## config.mk

```make
export PLATFORM = ihp-sg13g2
export DESIGN_NAME = mips_run_monitor
export DESIGN_NICKNAME = d
export VERILOG_FILES = /design/src/rtl/mips_run_monitor.sv
export SDC_FILE = /design/constraint.sdc
export NUM_CORES = 1
export LEC_CHECK = 0
export ABC_AREA = 1
export ABC_CLOCK_PERIOD_IN_PS = 3400
export BUFFER_PORTS_ARGS = -buffer_cell sg13g2_buf_4
export CORE_ASPECT_RATIO = 1.5
export CORE_MARGIN = 22
export CORE_UTILIZATION = 57
export DETAILED_ROUTE_END_ITERATION = 6
export PLACE_DENSITY_LB_ADDON = 0.1
export RECOVER_POWER = 100
export SLEW_MARGIN = 15
export SYNTH_ARGS = -nofsm -noshare
export SYNTH_HDL_FRONTEND = slang
export SYNTH_SLANG_ARGS = --single-unit
export TNS_END_PERCENT = 1
```

## constraint.sdc

```tcl
create_clock -name clk -period 3.4 [get_ports clk]
set_input_delay 0.68 -clock clk [delete_from_list [all_inputs] [get_ports clk]]
set_output_delay 0.68 -clock clk [all_outputs]
set_load 0.05 [all_outputs]
```

## src/rtl/mips_run_monitor.sv

```systemverilog
// mips_run_monitor: supervises one program run of mips_cpu_harvard.
// Watches for the CPU to start, counts run length, detects the halt,
// checks that fetching stops after the halt and compares the final $v0
// against a reference, producing a single sticky pass/fail verdict.
//
// Handshake: there is no valid/ready pair here. The monitor samples its
// inputs on every rising edge where clk_enable=1 (the same qualifier the
// CPU uses) and ignores them entirely when clk_enable=0. The verdict
// (done/pass/fail_code) is a level that stays asserted until reset.
module mips_run_monitor #(
    parameter int TIMEOUT_CYCLES = 10000,
    parameter int START_CYCLES   = 2,
    parameter int SETTLE_CYCLES  = 1,
    parameter int CNT_W          = 32
) (
    input  logic             clk,
    input  logic             reset,
    input  logic             clk_enable,
    input  logic             active,
    input  logic [31:0]      register_v0,
    input  logic [31:0]      instr_address,
    input  logic [31:0]      expected_v0,
    output logic             done,
    output logic             pass,
    output logic [2:0]       fail_code,
    output logic [CNT_W-1:0] cycle_count,
    output logic [31:0]      final_v0,
    output logic [31:0]      halt_address
);

    typedef enum logic [1:0] {
        ST_START  = 2'd0,
        ST_RUN    = 2'd1,
        ST_SETTLE = 2'd2,
        ST_DONE   = 2'd3
    } state_t;

    localparam logic [2:0] FC_NONE     = 3'd0;
    localparam logic [2:0] FC_NO_START = 3'd1;
    localparam logic [2:0] FC_TIMEOUT  = 3'd2;
    localparam logic [2:0] FC_FETCH    = 3'd3;
    localparam logic [2:0] FC_V0       = 3'd4;

    localparam logic [CNT_W-1:0] CNT_ONE     = CNT_W'(1);
    localparam logic [CNT_W-1:0] TIMEOUT_LIM = CNT_W'(TIMEOUT_CYCLES);
    localparam logic [31:0]      START_LIM   = 32'(START_CYCLES);
    localparam logic [31:0]      SETTLE_LIM  = 32'(SETTLE_CYCLES);

    // FSM state is kept as a named signal so checkers can bind to it.
    state_t      state;
    logic [31:0] start_cnt;
    logic [31:0] settle_cnt;

    logic [CNT_W-1:0] cnt_inc;
    logic [31:0]      start_inc;
    logic [31:0]      settle_inc;
    logic [2:0]       v0_code;
    logic             pc_moved;

    // Next-value helpers: saturating run counter, phase counters, v0 verdict.
    always_comb begin
        cnt_inc    = (&cycle_count) ? cycle_count : cycle_count + CNT_ONE;
        start_inc  = start_cnt + 32'd1;
        settle_inc = settle_cnt + 32'd1;
        v0_code    = (final_v0 != expected_v0) ? FC_V0 : FC_NONE;
        pc_moved   = (instr_address != halt_address);
    end

    // Supervision FSM with registered verdict, counters and halt captures.
    always_ff @(posedge clk or negedge reset) begin
        if (!reset) begin
            state        <= ST_START;
            start_cnt    <= 32'd0;
            settle_cnt   <= 32'd0;
            done         <= 1'b0;
            pass         <= 1'b0;
            fail_code    <= FC_NONE;
            cycle_count  <= '0;
            final_v0     <= 32'd0;
            halt_address <= 32'd0;
        end else if (clk_enable) begin
            case (state)
                ST_START: begin
                    if (active) begin
                        // The edge that first sees active=1 is itself a
                        // run cycle, so a one-edge program reports 1.
                        cycle_count <= CNT_ONE;
                        if (CNT_ONE >= TIMEOUT_LIM) begin
                            state     <= ST_DONE;
                            done      <= 1'b1;
                            pass      <= 1'b0;
                            fail_code <= FC_TIMEOUT;
                        end else begin
                            state <= ST_RUN;
                        end
                    end else begin
                        start_cnt <= start_inc;
                        if (start_inc >= START_LIM) begin
                            state     <= ST_DONE;
                            done      <= 1'b1;
                            pass      <= 1'b0;
                            fail_code <= FC_NO_START;
                        end
                    end
                end

                ST_RUN: begin
                    // Timeout wins over a halt sampled on the same edge.
                    if ((active && (cnt_inc >= TIMEOUT_LIM)) ||
                        (cycle_count >= TIMEOUT_LIM)) begin
                        if (active) begin
                            cycle_count <= cnt_inc;
                        end
                        state     <= ST_DONE;
                        done      <= 1'b1;
                        pass      <= 1'b0;
                        fail_code <= FC_TIMEOUT;
                    end else if (active) begin
                        cycle_count <= cnt_inc;
                    end else begin
                        final_v0     <= register_v0;
                        halt_address <= instr_address;
                        settle_cnt   <= 32'd0;
                        state        <= ST_SETTLE;
                    end
                end

                ST_SETTLE: begin
                    if (pc_moved || active) begin
                        state     <= ST_DONE;
                        done      <= 1'b1;
                        pass      <= 1'b0;
                        fail_code <= FC_FETCH;
                    end else begin
                        settle_cnt <= settle_inc;
                        if (settle_inc >= SETTLE_LIM) begin
                            state     <= ST_DONE;
                            done      <= 1'b1;
                            pass      <= (v0_code == FC_NONE);
                            fail_code <= v0_code;
                        end
                    end
                end

                default: begin
                    // DONE is sticky until reset; inputs are ignored.
                    state <= ST_DONE;
                end
            endcase
        end
    end

endmodule

```

==> key figures <==
Outcome
  • Status: complete, but fails checks
  • Failing checks: max-fanout violations

Power
  • PwrDens: approximately 280 nW/um2
  • VDD IR max: just over 7 mV
  • P_leak: 697.8 nW

Finish
  • Ant diodes: 0
  • Layout Nets: approximately 1600
  • Non-Filler Cell Area, Final: 21070 um2
  • Area growth, synth to finish: 21.59%
  • Share of layout cells above drive strength 1: 0.1392

Routing
  • Iter 0 DRT Violations: around 560
  • WL/cell: 24.09 um
  • Routed vias: approximately 8500
  • Routed wire length: 35660 um
  • # DRC: 0
  • Via density: approximately 5.7
  • Post-route ant nets: 0
  • DRT Pass-1 Iters: 5

Worst hold path
  • Hold/Removal Path Class: reg2reg

Yosys
  • YS warnings: 1
  • Area leader, netlist: dfrbpq_1
  • Netlist cell types: 31
  • Post-Synthesis Cells: about 1200
  • Post-synthesis sequential area ratio: 0.4722
  • Mapped Area: roughly 17000 um2
  • Synth top area share: 0.4722
  • Synth Flop Type: dfrbpq_1
  • Synthesized area per cell: 15.03 um2
  • Post-Syn Nets: around 1300
  • Synth top area cells: dfrbpq_1, o21ai_1, nand2_1
  • Seq cells post-synth: between 150 and 200

Timing
  • RSZ-0062 raised after global routing: yes
  • Setup ws final: around 290 ps
  • Fin crit share: 0.9161
  • Tmin final: 3115 ps
  • Final Hold Viols: 0
  • Final setup viols: 0
  • Max-fanout violation count: 1
  • Worst slew pin tran: a little under 700 ps
  • Fmax: between 0.3 and 0.4 GHz
  • Final Hold Slack: approximately 300 ps
  • Max-slew violations: 0
  • Clock Skews: 10.21 ps
  • Setup TNS: 0 ps
  • Max-Slew Margin vs Limit: 0.7224

GRT
  • Vias in the first global route: between 8000 and 9000
  • Total track usage: 0.1005
  • Initial antenna violation count: 0
  • Total grt overflow: 0
  • Largest net degree at the start of global routing: 17
  • Global-route wire length before repair: approximately 55000 um

Floorplan
  • Starting density of the core: 0.5761
  • IO Pins: between 200 and 250
  • Die area: between 40000 and 50000 um2
  • # Taps: 0
  • Die H: between 200 and 300 um
  • Row count: 56
  • Core Region: approximately 30000 um2
  • Die Wd: 186.4 um

CTS
  • Root Buffer: buf_8
  • TritonCTS clock tree: built
  • Clock Pin Slew Worst Setup and Hold Paths: ~30 ps
  • Clk buf depth: 3
  • Total clock sinks: around 170
  • Cts bufs inserted: 49
  • H-tree Lvls: 5
  • Clock Latency Late Sink: roughly 370 ps

Critical path
  • Crit-path max FO: 5
  • Crit path capture type: flip-flop
  • Worst Path Required: about 3600 ps
  • Startpoint Class: flip-flop
  • Critical setup path kind: reg2reg
  • Worst EP arrival: 3360 ps

Place
  • PortBufs: 200
  • Post-place setup slack: 197.5 ps
  • Placed inst area: 20120 um2
  • DPL Wire Length: between 20000 and 30000 um
  • Routability cong.: ~0.62

Job
  • Max-cap viol count: 0
[worst paths after layout]
check | from | endpoint | slack (ps) | cells after the start
hold reg to reg | settle_cnt[12]$_DFFE_PN0P_ | settle_cnt[12]$_DFFE_PN0P_ | 290 | 2
setup reg to reg | settle_cnt[1]$_DFFE_PN0P_ | fail_code[2]$_DFFE_PN0P_ | 290 | 27
max in group asynchronous | reset | final_v0[27]$_DFFE_PN0P_ | 1850 | 5
hold / removal | settle_cnt[12]$_DFFE_PN0P_ | settle_cnt[12]$_DFFE_PN0P_ | 290 | 2
setup / recovery | settle_cnt[1]$_DFFE_PN0P_ | fail_code[2]$_DFFE_PN0P_ | 290 | 27
min in group asynchronous | reset | halt_address[15]$_DFFE_PN0P_ | 770 | 2
[synth_stat cells, types with 8 or more instances]
cell	instances
nand2_1	192
o21ai_1	169
dfrbpq_1	167
inv_1	158
nor2_1	80
xnor2_1	51
a21oi_1	49
nand3_1	46
nand2b_1	27
nor3_1	24
xor2_1	24
nand4_1	22
nand2_2	21
buf_1	15
a21o_1	13
buf_16	11
nor3_2	10
a22oi_1	9
buf_4	9
nor2b_2	8
nor4_1	8
[layout make-up]
class | instances | area [um2]
clock buffers | 49 | 1504
clock inverters | 7 | 38.10
fillers | 1466 | 9007
inverters | 160 | 872.7
multi-input cells | 783 | 7399
flip-flops and latches | 167 | 8183
repair buffers | 314 | 3072
[cells by family (layout without fill, tap and decap cells)]
family / count (synthesis) / after routing / synth area share
AND/OR/NAND/NOR: 458 / 458 / 0.2244
AO/OA/AOI/OAI: 243 / 243 / 0.1318
buffers and inverters: 203 / 530 / 0.1015
flip-flops: 167 / 167 / 0.4722
XOR/XNOR: 75 / 75 / 0.06283
multiplexers: 7 / 7 / 0.007330
[sequential cells by signal, indices dropped and copies added (netlist names), 2 cells and up]
name          cells
cycle_count      32
final_v0         32
halt_address     32
fail_code         3
start_cnt        32
settle_cnt       32
state             2
[cells in the final DEF, fill, tap and decap left out]
master,netlist,routed
buf_1,15,205
xor2_1,24,24
a221oi_1,2,2
inv_2,2,1
xnor2_1,51,51
nor3_2,10,11
nand2_1,192,191
buf_8,5,35
nand3_1,46,46
nor2_1,80,80
nand4_1,22,22
nor2b_2,8,8
nor2_2,4,4
a21oi_2,1,1
buf_16,11,16
nand3b_1,7,7
nor3_1,24,23
buf_4,9,104
o21ai_1,169,169
dfrbpq_1,167,166
and2_1,3,3
mux2_1,7,7
nor4_1,8,8
inv_1,158,166
a21o_1,13,13
a21oi_1,49,49
nand2_2,21,22
nand2b_1,27,27
dfrbpq_2,0,1
buf_2,3,3
nor2b_1,6,6
a22oi_1,9,9
[power by group]
part	total, mW	internal, mW	switching (mW)
registers	3.14	2.98	0.151
clock network	2.03	1.40	0.628
logic	0.805	0.293	0.512
[metal layers]
metal / wire length, um / part of all wire / GRT usage / vias up
Metal4: 1524 / 0.043 / 0.001784 / 0
Metal2: 19340 / 0.54 / 0.2655 / 3769
Metal5: 0 / 0 / 0 / -
Metal3: 14790 / 0.41 / 0.1477 / 196
Metal1: - / - / - / 4539
[critical path, cell delays in order (launching register included)]
cell and delay [ps]:
dfrbpq_1 200, nand2_2 80, nor2b_2 80, nand2_2 70
nor2b_2 80, nand2_2 80, nor2b_2 90, nand2_2 80
nor2b_2 80, nand2_2 80, nor2b_2 80, nand2_2 80
nor2b_2 100, nand2_2 90, nor2_2 100, nand3_1 150
nor3_2 150, nand4_1 210, nor3_2 140, nand3_1 190
nor3_2 170, nand3_1 170, nor3_2 90, nor2_1 70
nor2b_2 110, nand2_2 60, nand2_1 60, nand2_1 40
[stage by stage]
step | power, mW | instances | util
2_1_floorplan | 3.681 | 1153 | -
3_3_place_gp | 4.004 | 1408 | 0.6689
3_5_place_dp | 4.026 | 1408 | 0.6689
4_1_cts | 6.062 | 1464 | 0.7202
5_1_grt | 6.186 | 1480 | 0.7005
6_report | 5.969 | 1480 | 0.7005
[repair_timing]
action,4_1_cts,5_1_grt
setup buffers,0,16
hold buffers,0,0
setup endpoints to repair,0,98
resized for setup,0,4
(Power assumes the default switching activity.)
